**config.mk**
```make
export PLATFORM = ihp-sg13g2
export DESIGN_NAME = hamming_decoder
export DESIGN_NICKNAME = d
export VERILOG_FILES = /design/src/rtl/hamming_decoder.sv
export SDC_FILE = /design/constraint.sdc
export NUM_CORES = 1
export LEC_CHECK = 0
export BUFFER_PORTS_ARGS = -buffer_cell sg13g2_buf_2
export CAP_MARGIN = 20
export CELL_PAD_IN_SITES_DETAIL_PLACEMENT = 1
export CELL_PAD_IN_SITES_GLOBAL_PLACEMENT = 2
export CORE_MARGIN = 20
export CORE_UTILIZATION = 39
export DETAILED_ROUTE_END_ITERATION = 7
export GPL_TIMING_DRIVEN = 0
export PLACE_DENSITY = 0.92
export SLEW_MARGIN = 0
export SYNTH_ARGS = -nofsm -noshare
export SYNTH_HDL_FRONTEND = slang
export SYNTH_SLANG_ARGS = --single-unit
```
**constraint.sdc**
```tcl
create_clock -name clk -period 2 [get_ports clk]
set_input_delay 0.3 -clock clk [delete_from_list [all_inputs] [get_ports clk]]
set_output_delay 0.3 -clock clk [all_outputs]
set_load 0.1 [all_outputs]
```
**src/rtl/hamming_decoder.sv**
```systemverilog
// (12,8) Hamming SEC decoder: two-stage valid/ready pipeline (syndrome capture, then correction)
// with saturating corrected/uncorrectable word counters.
module hamming_decoder #(
    parameter int unsigned CNT_W = 16
) (
    input  logic             clk,
    input  logic             rst,
    input  logic             in_valid,
    output logic             in_ready,
    input  logic [11:0]      code_in,
    output logic             out_valid,
    input  logic             out_ready,
    output logic [7:0]       data_out,
    output logic [3:0]       syndrome,
    output logic             err_corr,
    output logic             err_uncorr,
    input  logic             cnt_clr,
    output logic [CNT_W-1:0] corr_cnt,
    output logic [CNT_W-1:0] uncorr_cnt
);

    localparam logic [CNT_W-1:0] CntMax = {CNT_W{1'b1}};

    logic             s1_valid_q;
    logic [11:0]      s1_code_q;
    logic [3:0]       s1_syn_q;
    logic             s2_valid_q;
    logic [7:0]       s2_data_q;
    logic [3:0]       s2_syn_q;
    logic             s2_corr_q;
    logic             s2_uncorr_q;
    logic [CNT_W-1:0] corr_cnt_q, corr_cnt_d;
    logic [CNT_W-1:0] uncorr_cnt_q, uncorr_cnt_d;

    logic        s2_free;
    logic        s1_adv;
    logic        s1_load;
    logic        out_xfer;
    logic [3:0]  syn_in;
    logic [11:0] flip_mask;
    logic [11:0] fixed_code;
    logic [7:0]  fixed_data;
    logic        syn_corr;
    logic        syn_uncorr;

    assign s2_free  = !s2_valid_q || out_ready;
    assign s1_adv   = s1_valid_q && s2_free;
    assign in_ready = !s1_valid_q || s2_free;
    assign s1_load  = in_valid && in_ready;
    assign out_xfer = s2_valid_q && out_ready;

    assign syn_in[0] = ^{code_in[0], code_in[2], code_in[4], code_in[6], code_in[8], code_in[10]};
    assign syn_in[1] = ^{code_in[1], code_in[2], code_in[5], code_in[6], code_in[9], code_in[10]};
    assign syn_in[2] = ^{code_in[3], code_in[4], code_in[5], code_in[6], code_in[11]};
    assign syn_in[3] = ^code_in[11:7];

    // Syndromes 13..15 match no bit position, so the mask stays zero and the raw data passes.
    always_comb begin
        flip_mask = '0;
        for (int i = 0; i < 12; i++) begin
            flip_mask[i] = (s1_syn_q == 4'(i + 1));
        end
    end

    assign fixed_code = s1_code_q ^ flip_mask;
    assign fixed_data = {fixed_code[11:8], fixed_code[6:4], fixed_code[2]};
    assign syn_corr   = (s1_syn_q != 4'd0) && (s1_syn_q <= 4'd12);
    assign syn_uncorr = (s1_syn_q >= 4'd13);

    always_ff @(posedge clk) begin
        if (!rst) begin
            s1_valid_q <= 1'b0;
            s1_code_q  <= '0;
            s1_syn_q   <= '0;
        end else if (s1_load) begin
            s1_valid_q <= 1'b1;
            s1_code_q  <= code_in;
            s1_syn_q   <= syn_in;
        end else if (s1_adv) begin
            s1_valid_q <= 1'b0;
        end
    end

    always_ff @(posedge clk) begin
        if (!rst) begin
            s2_valid_q  <= 1'b0;
            s2_data_q   <= '0;
            s2_syn_q    <= '0;
            s2_corr_q   <= 1'b0;
            s2_uncorr_q <= 1'b0;
        end else if (s1_adv) begin
            s2_valid_q  <= 1'b1;
            s2_data_q   <= fixed_data;
            s2_syn_q    <= s1_syn_q;
            s2_corr_q   <= syn_corr;
            s2_uncorr_q <= syn_uncorr;
        end else if (out_xfer) begin
            s2_valid_q <= 1'b0;
        end
    end

    // Clear wins over a simultaneous transfer.
    always_comb begin
        corr_cnt_d   = corr_cnt_q;
        uncorr_cnt_d = uncorr_cnt_q;
        if (cnt_clr) begin
            corr_cnt_d   = '0;
            uncorr_cnt_d = '0;
        end else if (out_xfer) begin
            if (s2_corr_q && corr_cnt_q != CntMax) begin
                corr_cnt_d = corr_cnt_q + CNT_W'(1);
            end
            if (s2_uncorr_q && uncorr_cnt_q != CntMax) begin
                uncorr_cnt_d = uncorr_cnt_q + CNT_W'(1);
            end
        end
    end

    always_ff @(posedge clk) begin
        if (!rst) begin
            corr_cnt_q   <= '0;
            uncorr_cnt_q <= '0;
        end else begin
            corr_cnt_q   <= corr_cnt_d;
            uncorr_cnt_q <= uncorr_cnt_d;
        end
    end

    assign out_valid  = s2_valid_q;
    assign data_out   = s2_data_q;
    assign syndrome   = s2_syn_q;
    assign err_corr   = s2_corr_q;
    assign err_uncorr = s2_uncorr_q;
    assign corr_cnt   = corr_cnt_q;
    assign uncorr_cnt = uncorr_cnt_q;

endmodule

```
=== Yosys cells after proc, flatten, opt, wreduce, memory -nomap -nowiden ===
Index checks and enable logic that the tools add are counted.

* Flip-flop bits (word level): 64
* Input port bits: 17
* Output and inout bits: 48
* Word-level logic and storage cells: 54

* $add $sub $neg: 2
* Magnitude comparators: 2
* Equality and inequality tests: 14
* Multiplexer cells: 4
* Bitwise logic cells: 2
* Reductions and logical operators: 20

{| class="wikitable"
|+ Operator list
! kind !! count
|-
| $add A16 B1 Y16 const B || 2
|-
| $ne A16 B16 Y1 const B || 2
|-
| $eq A4 B4 Y1 const B || 5
|-
| $eq A4 B3 Y1 const B || 4
|-
| $reduce_xor A6 Y1 || 2
|-
| $xor A12 B12 Y12 || 1
|-
| $reduce_xor A5 Y1 || 2
|-
| $eq A4 B2 Y1 const B || 2
|-
| $logic_and A1 B1 Y1 || 6
|-
| $eq A4 B1 Y1 const B || 1
|-
| $ge A4 B4 Y1 const B || 1
|-
| $le A4 B4 Y1 const B || 1
|-
| $mux W1 || 4
|-
| $reduce_and A2 Y1 || 2
|-
| $reduce_bool A2 Y1 || 2
|-
| $reduce_bool A4 Y1 || 1
|-
| $logic_not A1 Y1 || 2
|-
| $logic_or A1 B1 Y1 || 2
|-
| $reduce_or A2 Y1 || 1
|-
| $not A1 Y1 || 1
|}

=== Longest topological paths before layout ===
Gate-level depths: netlist of run 1.

* Depth in word-level cells: 5
* Depth in mapped cells: 6
* Depth with buffers taken out: 4

=== Worst setup path before layout of run 1 ===
No wires, ideal clock.

* Path type: register -> register
* Start: register s2_valid_q, in the netlist out_valid
* End: register s1_code_q[10]
* Library setup time: 0.126 ns
* Data arrival time: 1.479 ns
* Required time: 1.874 ns
* Path slack: 0.395 ns
* Cell stages (with the launch flop): 7
* Path buffers: 2
* Period minus slack after synthesis: 1.605 ns
* Cells stage by stage: dfrbpq_1 nand3b_1 buf_1 nand2_1 buf_1 nand2_1 a21oi_1

* Word-level cells in the longest chain between the ends: 4

{| class="wikitable"
|+ RTL lines
! what !! line !! text
|-
| start, declared || 27 || <nowiki>logic s2_valid_q;</nowiki>
|-
| start signal, assigned || 86 || <nowiki>s2_valid_q <= 1'b0;</nowiki>
|-
| start signal, assigned || 92 || <nowiki>s2_valid_q <= 1'b1;</nowiki>
|-
| start signal, assigned || 98 || <nowiki>s2_valid_q <= 1'b0;</nowiki>
|-
| $logic_not A1 Y1 || 46 || <nowiki>assign s2_free = !s2_valid_q || out_ready;</nowiki>
|-
| $logic_or A1 B1 Y1 || 46 ||
|-
| $logic_or A1 B1 Y1 || 48 || <nowiki>assign in_ready = !s1_valid_q || s2_free;</nowiki>
|-
| named net in_ready || 9 || <nowiki>output logic in_ready,</nowiki>
|-
| $logic_and A1 B1 Y1 || 49 || <nowiki>assign s1_load = in_valid && in_ready;</nowiki>
|-
| end signal, assigned || 77 || <nowiki>s1_code_q <= code_in;</nowiki>
|-
| end, declared || 25 || <nowiki>logic [11:0] s1_code_q;</nowiki>
|}

The timed path passes the listed nets, and every way through them passes these cells.
A chain may end at the register's enable or synchronous reset.

=== Final worst setup path of run 1 ===
* Start: register s2_valid_q, in the netlist out_valid
* End: output in_ready

* Word-level cells in the longest chain between the ends: 3

{| class="wikitable"
|+ RTL lines
! what !! line
|-
| $logic_not A1 Y1 || 46
|-
| $logic_or A1 B1 Y1 || 46
|-
| $logic_or A1 B1 Y1 || 48
|-
| end, declared || 9
|}

Every way passes these cells.

==> results of run 1 <==
critical path: cells and delay by family (launching register included):
family,cells,cell delay [ps]
buffers and inverters,4,640
DFF,1,180
and+or+nand+nor,1,130
cell usage after synthesis (all sizes together):
| master | count | area share |
|---|---|---|
| nand2 | 43 | 0.051 |
| xnor2 | 11 | 0.026 |
| a21o | 1 | 0.0021 |
| nand4 | 22 | 0.039 |
| tiehi | 1 | 0.0012 |
| mux2 | 14 | 0.041 |
| nor2 | 31 | 0.037 |
| nor3 | 32 | 0.047 |
| nand3b | 2 | 0.0041 |
| or4 | 3 | 0.0071 |
| or3 | 6 | 0.012 |
| o21ai | 17 | 0.025 |
| dfrbpq | 60 | 0.48 |
| xor2 | 3 | 0.0071 |
| inv | 21 | 0.019 |
| or2 | 2 | 0.0032 |
| a21oi | 45 | 0.066 |
| nand3 | 15 | 0.022 |
| a221oi | 1 | 0.0024 |
| and2 | 17 | 0.025 |
| and3 | 5 | 0.010 |
| buf | 18 | 0.022 |
| nor2b | 6 | 0.0089 |
| nor4 | 7 | 0.019 |
| nand2b | 7 | 0.010 |
| and4 | 5 | 0.012 |
final timing paths:
path,slack (ps),depth (start not counted),start,endpoint
worst max-delay path,410,5,out_valid,in_ready
worst min-delay path,160,3,code_in[2],s1_code_q[2]
worst max register to register,560,9,out_valid,s1_code_q[2]
worst min register to register,300,2,syndrome[1],syndrome[1]
registers in the layout, summed over array words and instances, names as in the netlist:
signal      count
corr_cnt       16
uncorr_cnt     16
data_out        8
s1_code_q       8
s1_syn_q        4
syndrome        4
err_corr        1
err_uncorr      1
out_valid       1
s1_valid_q      1
cell families (layout without fill, tap and decap cells):
| family | Yosys count | count (layout) | share of synthesized area |
|---|---|---|---|
| other | 1 | 60 | 0.00118 |
| AO/OA/AOI/OAI | 64 | 64 | 0.0960 |
| flip-flops | 60 | 60 | 0.479 |
| AND/OR/NAND/NOR | 203 | 203 | 0.309 |
| multiplexers | 14 | 14 | 0.0414 |
| XOR/XNOR | 14 | 14 | 0.0331 |
| buffers and inverters | 39 | 141 | 0.0405 |
power by group through the flow:
stage	sequential (mW)	clock [mW]	combinational, mW
after floorplan	1.75	0	0.120
after global placement	1.70	0	0.235
after detailed placement	1.70	0	0.254
after CTS	1.68	0.988	0.255
after global routing	1.68	1.05	0.279
final	1.68	0.961	0.255
per-stage QoR:
step                utilization  cells  hold WS, ps
floorplan                     -    454          288
global placement          0.472    518          289
detailed placement        0.480    535          292
CTS                       0.507    556          144
global route              0.507    556          129
finish                    0.507    556          156
cell type report:
type | instances | area share
Buffer | 18 | 0.0175
Sequential cell | 60 | 0.382
Multi-Input combinational cell | 295 | 0.383
Tie cell | 60 | 0.0566
Clock buffer | 17 | 0.0510
Clock inverter | 4 | 0.00283
Timing Repair Buffer | 81 | 0.0916
Inverter | 21 | 0.0149
metal layers:
metal | up-vias | global-route usage
Metal1 | 1698 | -
Metal2 | 1396 | 0.188
Metal3 | 54 | 0.106
Metal4 | 3 | 0
Metal5 | - | 0
cells in the final DEF (no fill, tap or decap):
| cell | netlist | routed |
|---|---|---|
| a21o_1 | 1 | 1 |
| a21oi_1 | 45 | 45 |
| a221oi_1 | 1 | 1 |
| and2_1 | 17 | 17 |
| and3_1 | 5 | 5 |
| and4_1 | 5 | 5 |
| buf_1 | 16 | 33 |
| buf_2 | 2 | 66 |
| buf_4 | 0 | 1 |
| buf_8 | 0 | 16 |
| dfrbpq_1 | 60 | 60 |
| inv_1 | 21 | 25 |
| mux2_1 | 14 | 14 |
| nand2_1 | 43 | 43 |
| nand2b_1 | 7 | 7 |
| nand3_1 | 15 | 15 |
| nand3b_1 | 2 | 2 |
| nand4_1 | 22 | 22 |
| nor2_1 | 30 | 30 |
| nor2_2 | 1 | 1 |
| nor2b_1 | 6 | 6 |
| nor3_1 | 32 | 32 |
| nor4_1 | 3 | 3 |
| nor4_2 | 4 | 4 |
| o21ai_1 | 17 | 17 |
| or2_1 | 1 | 1 |
| or2_2 | 1 | 1 |
| or3_1 | 6 | 6 |
| or4_1 | 3 | 3 |
| tiehi | 1 | 60 |
| xnor2_1 | 11 | 11 |
| xor2_1 | 3 | 3 |
==> reports/qor.yml, run 1 <==
overflow: 0
first_pass_iters: 4
port_buffers: 64
powerDensity_nw_per_um2: 377
post_drt_wl_per_cell_um: 24.9
max_stage_delay_ps: 230
clkTransAtPathRegs_ps: 30
post-cts-setup-buffers: 0
drc: 0
dp_slack_ps: 487
gp_congestion: 0.513
totalWireLength_mm: 13.9
multi_input_area_um2: 2950
worstSetupEndpointType: "primary output"
ctsResizeCount: 0
worst_slack_ps: 412
placed_cell_area_um2: 7270
violations: "fanout limit"
min_period_ps: 1590
drv_cap: 0
fin_worst_skew_ps: 6.35
drive_gt1_frac: 0.160
path_common_cell: "buf_1"
wl_metal4_um: 247
drt_iter0_markers: 153
swShare: 0.187
fp-row-count: 32
clock_sinks: 60
start_kind: "register"
hold_buffers: 0
final_nets: 571
cts_buffer_depth: 2
vias_per_cell: 5.67
antenna_found_initial: 0
synthesis.area_um2: 6140
syn_area_per_cell_um2: 15.5
crit_slowest_cell: "buf_2"
p_int_mw: 2.35
slew_headroom: 0.829
grt_pass1_vias: 3332
setup_violations: 0
final_area_um2: 7690
critPathMaxFanout: 8
fin_crit_sh: 0.794
ir_drop_v: 0.00572
n_fill_cell: 1095
fp.dieW_um: 165
num_vias: 3151
seq_area_frac_synth: 0.479
clkPwrFrac: 0.332
drv_fanout: 1
tritoncts: "built"
p_sw_uw: 542
nWellTaps: 0
status: "finished with violations"
metal3_length_mm: 5.55
die_y_um: 165
grt_first_pass_wirelength_mm: 21.9
numCtsBuffers: 17
dr.max_layer_used: "Metal5"
hold_viol: 0
worstMarginPinSlew_ps: 429
ctsRootBufferMaster: "buf_4"
fmax_ghz: 0.630
hold_path_class: "input port to register"
pwr-share-seq: 0.580
syn_inst: 395
die_area_um2: 27400
power.total_mw: 2.89
slew_violations: 0
yosys_warnings: 1
htreeDepth: 4
crit_chain: "buf_1 -> nand3b_1 -> buf_1 -> buf_1 -> buf_2"
grt_usage: 0.0711
grt_max_degree: 17
area_growth_pct: 25.2
worst_ep_required_time_ps: 1700
synth-seq-cells: 60
combPwrFrac: 0.088
antenna_cells_inserted: 0
arrival_ps: 1290
rsz0062_at_grt: "no"
hpwl_mm: 11.0
clk_latency_ps: 330
core_um2: 15200
ios: 65
finalSetupTns_ps: 0
yosysUniqueCellTypes: 30
initial_utilization: 0.405
total_leakage_power_nw: 440
antenna_left: 0
ff_latch_area_um2: 2940
crit_type: "register to primary output"
wl_metal2_mm: 8.03
No activity file was read; power rests on OpenSTA's default activity.
==> run 2, diff against run 1 <==
--- a/config.mk
+++ b/config.mk
@@ -10,10 +10,10 @@
 export CELL_PAD_IN_SITES_DETAIL_PLACEMENT = 1
 export CELL_PAD_IN_SITES_GLOBAL_PLACEMENT = 2
 export CORE_MARGIN = 20
-export CORE_UTILIZATION = 39
+export CORE_UTILIZATION = 37
 export DETAILED_ROUTE_END_ITERATION = 7
 export GPL_TIMING_DRIVEN = 0
-export PLACE_DENSITY = 0.92
+export PLACE_DENSITY = 0.88
 export SLEW_MARGIN = 0
 export SYNTH_ARGS = -nofsm -noshare
 export SYNTH_HDL_FRONTEND = slang
==> constraint.sdc (replaced) <==
create_clock -name clk -period 1.7 [get_ports clk]
set_input_delay 0.255 -clock clk [delete_from_list [all_inputs] [get_ports clk]]
set_output_delay 0.255 -clock clk [all_outputs]
set_load 0.1 [all_outputs]
==> reports/qor.yml, run 2 (synthesized netlist as in run 1, its figures left out) <==
r2r_slack_ps: 240  # was 560 ps
grt_pass1_vias: 3418  # was 3,332
num_vias: 3136  # was 3,151
slew_headroom: 0.842  # was 0.829
fp.dieW_um: 169  # was 165 um
violations: "fanout limit"  # unchanged
hold_buffers: 0  # unchanged
antenna_found_initial: 0  # unchanged
pwr-share-seq: 0.577  # was 0.580
port_buffers: 64  # unchanged
drv_cap: 0  # unchanged
post-cts-setup-buffers: 0  # unchanged
wl_metal4_um: 158  # was 247 um
arrival_ps: 1300  # was 1290 ps
cts_buffer_depth: 2  # unchanged
mostFrequentLayoutCell: "buf_2"  # unchanged
drc: 0  # unchanged
clkTransAtPathRegs_ps: 30  # about the same
worst_ep_required_time_ps: 1440  # was 1700 ps
core_um2: 16000  # was 15,200 um2
worstSetupEndpointType: "primary output"  # unchanged
rr_endpoint: "s1_code_q[6]"  # was s1_code_q[2]
die_y_um: 169  # was 165 um
rsz0062_at_grt: "no"  # unchanged
powerDensity_nw_per_um2: 446  # was 377 nW/um2
dr.max_layer_used: "Metal4"  # was Metal5
power.total_mw: 3.43  # was 2.89 mW
worst-r2r-cell-count: 9  # unchanged
multi_input_area_um2: 2950  # unchanged
slew_violations: 0  # unchanged
hold_path_class: "input port to register"  # unchanged
die_area_um2: 28500  # was 27,400 um2
clkPwrFrac: 0.335  # was 0.332
drive_gt1_frac: 0.160  # unchanged
htreeDepth: 4  # unchanged
status: "finished with violations"  # unchanged
worstHoldStart: "code_in[10]"  # was code_in[2]
ios: 65  # unchanged
metal3_length_mm: 5.81  # was 5.55 mm
antenna_left: 0  # unchanged
crit_type: "register to primary output"  # unchanged
overflow: 0  # unchanged
critPathMaxFanout: 8  # unchanged
numCtsBuffers: 17  # unchanged
ctsResizeCount: 0  # unchanged
n_fill_cell: 1153  # was 1,095
min_period_ps: 1550
finalSetupTns_ps: 0  # unchanged
area_growth_pct: 25.2  # unchanged
totalWireLength_mm: 14.4  # was 13.9 mm
antenna_cells_inserted: 0  # unchanged
fin_crit_sh: 0.912
fin_util: 0.479  # was 0.507
combPwrFrac: 0.088  # about the same
wl_metal2_mm: 8.40  # was 8.03 mm
setup_violations: 0  # unchanged
nWellTaps: 0  # unchanged
r2r_start: "out_valid"  # unchanged
swShare: 0.192  # was 0.187
worstMarginPinSlew_ps: 397  # was 429 ps
ir_drop_v: 0.00855  # was 0.00572 V
hold_end: "s1_code_q[10]"  # was s1_code_q[2]
initial_utilization: 0.383  # was 0.405
layout_common_cells: "buf_2, dfrbpq_1, tiehi"  # unchanged
hold_viol: 0  # unchanged
fmax_ghz: 0.645
grt_max_degree: 17  # unchanged
gp_congestion: 0.521  # was 0.513
fin_worst_skew_ps: 9.78  # was 6.35 ps
ff_latch_area_um2: 2940  # unchanged
start_kind: "register"  # unchanged
clock_sinks: 60  # unchanged
fp-row-count: 33  # was 32
first_pass_iters: 4  # unchanged
tritoncts: "built"  # unchanged
post_drt_wl_per_cell_um: 25.8  # was 24.9 um
p_int_mw: 2.77  # was 2.35 mW
drv_fanout: 1  # unchanged
final_nets: 571  # unchanged
drt_iter0_markers: 131  # was 153
hpwl_mm: 11.2  # was 11.0 mm
clk_latency_ps: 330  # about the same
total_leakage_power_nw: 500  # was 440 nW
grt_first_pass_wirelength_mm: 23.1  # was 21.9 mm
min_path_cells: 3  # unchanged
vias_per_cell: 5.64  # was 5.67
grt_usage: 0.0716  # was 0.0711
p_sw_uw: 657  # was 542 uW
ctsRootBufferMaster: "buf_4"  # unchanged
## run 2: how the worst max path moves through the flow
stage,start,end,slack (ps),depth (start not counted)
after floorplan,out_valid,s1_code_q[10],100,6
after CTS,out_valid,in_ready,130,5
after global routing,out_valid,in_ready,40,5
after detailed placement,rst,corr_cnt[5],200,8
final,out_valid,in_ready,150,5
after global placement,rst,corr_cnt[5],280,6
## run 2: per-stage QoR
step | setup slack, ps | std cells | instance area (um2) | hold WS (ps)
5_1_grt | 44.3 | 556 | 7690 | 108
4_1_cts | 134 | 556 | 7690 | 111
6_report | 150 | 556 | 7690 | 126
3_3_place_gp | 284 | 518 | 7150 | 290
2_1_floorplan | 95.2 | 454 | 6570 | 288
3_5_place_dp | 205 | 535 | 7270 | 294
## run 2: power groups by stage
stage	clock network [mW]	logic, mW	registers, mW
6_report	1.15	0.302	1.98
5_1_grt	1.24	0.333	1.98
4_1_cts	1.18	0.303	1.98
3_5_place_dp	0	0.303	1.99
3_3_place_gp	0	0.278	1.99
2_1_floorplan	0	0.142	2.06
## run 2: cell type report
| cell class | instances | area share |
|---|---|---|
| Inverter | 21 | 0.0149 |
| Clock inverter | 4 | 0.00283 |
| Clock buffer | 17 | 0.0510 |
| Tie cell | 60 | 0.0566 |
| Buffer | 18 | 0.0175 |
| Multi-Input combinational cell | 295 | 0.383 |
| Sequential cell | 60 | 0.382 |
| Timing Repair Buffer | 81 | 0.0916 |
## run 2: worst max-delay path, cell delays in order, from the launching register on
cell and delay (ps):
dfrbpq_1 200, buf_1 170, nand3b_1 130, buf_1 90, buf_1 140, buf_2 230
## run 2: layer usage
layer,track usage,vias up
Metal2,0.192,1410
Metal4,0,0
Metal5,0,-
Metal1,-,1695
Metal3,0.105,31
==> run 3, diff against run 2 <==
==> constraint.sdc (replaced) <==
create_clock -name clk -period 1.7 [get_ports clk]
set_input_delay 0.34 -clock clk [delete_from_list [all_inputs] [get_ports clk]]
set_output_delay 0.34 -clock clk [all_outputs]
set_load 0.1 [all_outputs]
==> reports/qor.yml, run 3 (synthesized netlist as in run 1, its figures left out) <==
status: "finished with violations"  # unchanged
violations: "fanout limit"  # unchanged
arrival_ps: 1240  # was 1300 ps
die_y_um: 169  # unchanged
overflow: 0  # unchanged
drv_fanout: 1  # unchanged
fin_worst_skew_ps: 9.81  # was 9.78 ps
ff_latch_area_um2: 2940  # unchanged
area_growth_pct: 25.3  # was 25.2%
core_um2: 16000  # unchanged
hold_buffers: 0  # unchanged
clkTransAtPathRegs_ps: 30  # about the same
setup_violations: 0  # unchanged
worstMarginPinSlew_ps: 397  # unchanged
antenna_left: 0  # unchanged
layout_common_cells: "buf_2, dfrbpq_1, tiehi"  # unchanged
r2r_start: "out_valid"  # unchanged
hold_viol: 0  # unchanged
grt_pass1_vias: 3418  # unchanged
ir_drop_v: 0.00859  # was 0.00855 V
cts_buffer_depth: 2  # unchanged
num_vias: 3135  # was 3,136
critPathMaxFanout: 8  # unchanged
finalSetupTns_ps: 0  # unchanged
clk_latency_ps: 340  # was 330 ps
ios: 65  # unchanged
grt_usage: 0.0716  # unchanged
tritoncts: "built"  # unchanged
metal3_length_mm: 5.80  # was 5.81 mm
slew_headroom: 0.842  # unchanged
wl_metal2_mm: 8.39  # was 8.40 mm
start_kind: "register"  # unchanged
antenna_cells_inserted: 0  # unchanged
initial_utilization: 0.383  # unchanged
numCtsBuffers: 17  # unchanged
fmax_ghz: 0.635  # was 0.645 GHz
wl_metal4_um: 137  # was 158 um
grt_first_pass_wirelength_mm: 23.1  # unchanged
drc: 0  # unchanged
port_buffers: 64  # unchanged
first_pass_iters: 4  # unchanged
crit_type: "register to primary output"  # unchanged
power.total_mw: 3.43  # about the same
fin_crit_sh: 0.927  # was 0.912
vias_per_cell: 5.64  # about the same
worst_ep_required_time_ps: 1360  # was 1440 ps
fp-row-count: 33  # unchanged
multi_input_area_um2: 2950  # unchanged
post_drt_wl_per_cell_um: 25.8  # about the same
drv_cap: 0  # unchanged
nWellTaps: 0  # unchanged
worstSetupStartpoint: "out_valid"  # unchanged
ctsRootBufferMaster: "buf_4"  # unchanged
dp_slack_ps: 120  # was 205 ps
drive_gt1_frac: 0.160  # unchanged
worstSetupEndpointType: "primary output"  # unchanged
final_nets: 571  # unchanged
antenna_found_initial: 0  # unchanged
mostFrequentLayoutCell: "buf_2"  # unchanged
powerDensity_nw_per_um2: 445  # was 446 nW/um2
min_period_ps: 1580  # was 1550 ps
htreeDepth: 4  # unchanged
fp.dieW_um: 169  # unchanged
drt_iter0_markers: 140  # was 131
hpwl_mm: 11.2  # unchanged
total_leakage_power_nw: 500  # about the same
rsz0062_at_grt: "no"  # unchanged
worstHoldStart: "code_in[10]"  # unchanged
die_area_um2: 28500  # unchanged
n_fill_cell: 1152  # was 1,153
gp_congestion: 0.521  # unchanged
hold_path_class: "input port to register"  # unchanged
layout.cells.non_filler: 556  # unchanged
slew_violations: 0  # unchanged
dp_cells: 535  # unchanged
worst_slack_ps: 124  # was 150 ps
fin_util: 0.479  # about the same
clock_sinks: 60  # unchanged
grt_max_degree: 17  # unchanged
totalWireLength_mm: 14.3  # was 14.4 mm
-- run 3: cell count changes in the layout (fill, tap and decap cells not counted) --
cell	before	now
buf_2	66	65
buf_4	1	2
-- run 3: metal layers --
layer   global-route usage  vias up  share of wire
Metal5                   0        -              0
Metal4                   0        0         0.0096
Metal3               0.105       28           0.40
Metal2               0.192     1413           0.59
Metal1                   -     1694              -
-- run 3: per-stage QoR --
stage	area [um2]	hold WS, ps
3_3_place_gp	7150	290
4_1_cts	7690	196
6_report	7690	210
3_5_place_dp	7270	294
5_1_grt	7690	193
2_1_floorplan	6570	288
-- run 3: repair_timing --
| action | 4_1_cts | 5_1_grt |
|---|---|---|
| resized for setup | 0 | 1 |
| endpoints found under the setup margin | 0 | 1 |
| setup buffers | 0 | 0 |
-- run 3: path summary, 6_finish.rpt --
| kind | slack (ps) | endpoint | cells after the start |
|---|---|---|---|
| worst min-delay path | 210 | s1_code_q[10] | 3 |
| worst max register to register | 250 | s1_code_q[6] | 9 |
| worst min register to register | 300 | syndrome[2] | 2 |
| worst max-delay path | 120 | in_ready | 5 |
-- run 3: where the power goes --
part | internal (mW) | switching [mW]
sequential | 1.96 | 0.0141
clock | 0.715 | 0.434
combinational | 0.0918 | 0.210
total | 2.77 | 0.658
-- run 3: area by class of cell --
| class | instances | area share |
|---|---|---|
| Clock inverter | 4 | 0.00283 |
| Inverter | 21 | 0.0149 |
| Timing Repair Buffer | 81 | 0.0922 |
| Clock buffer | 17 | 0.0509 |
| Buffer | 18 | 0.0175 |
| Multi-Input combinational cell | 295 | 0.383 |
| Tie cell | 60 | 0.0566 |
| Sequential cell | 60 | 0.382 |
-- run 3: critical path, cell delays in order, from the launching register on --
cell      delay, ps
dfrbpq_1        200
buf_1           170
nand3b_1        120
buf_1            90
buf_1           150
buf_4           180
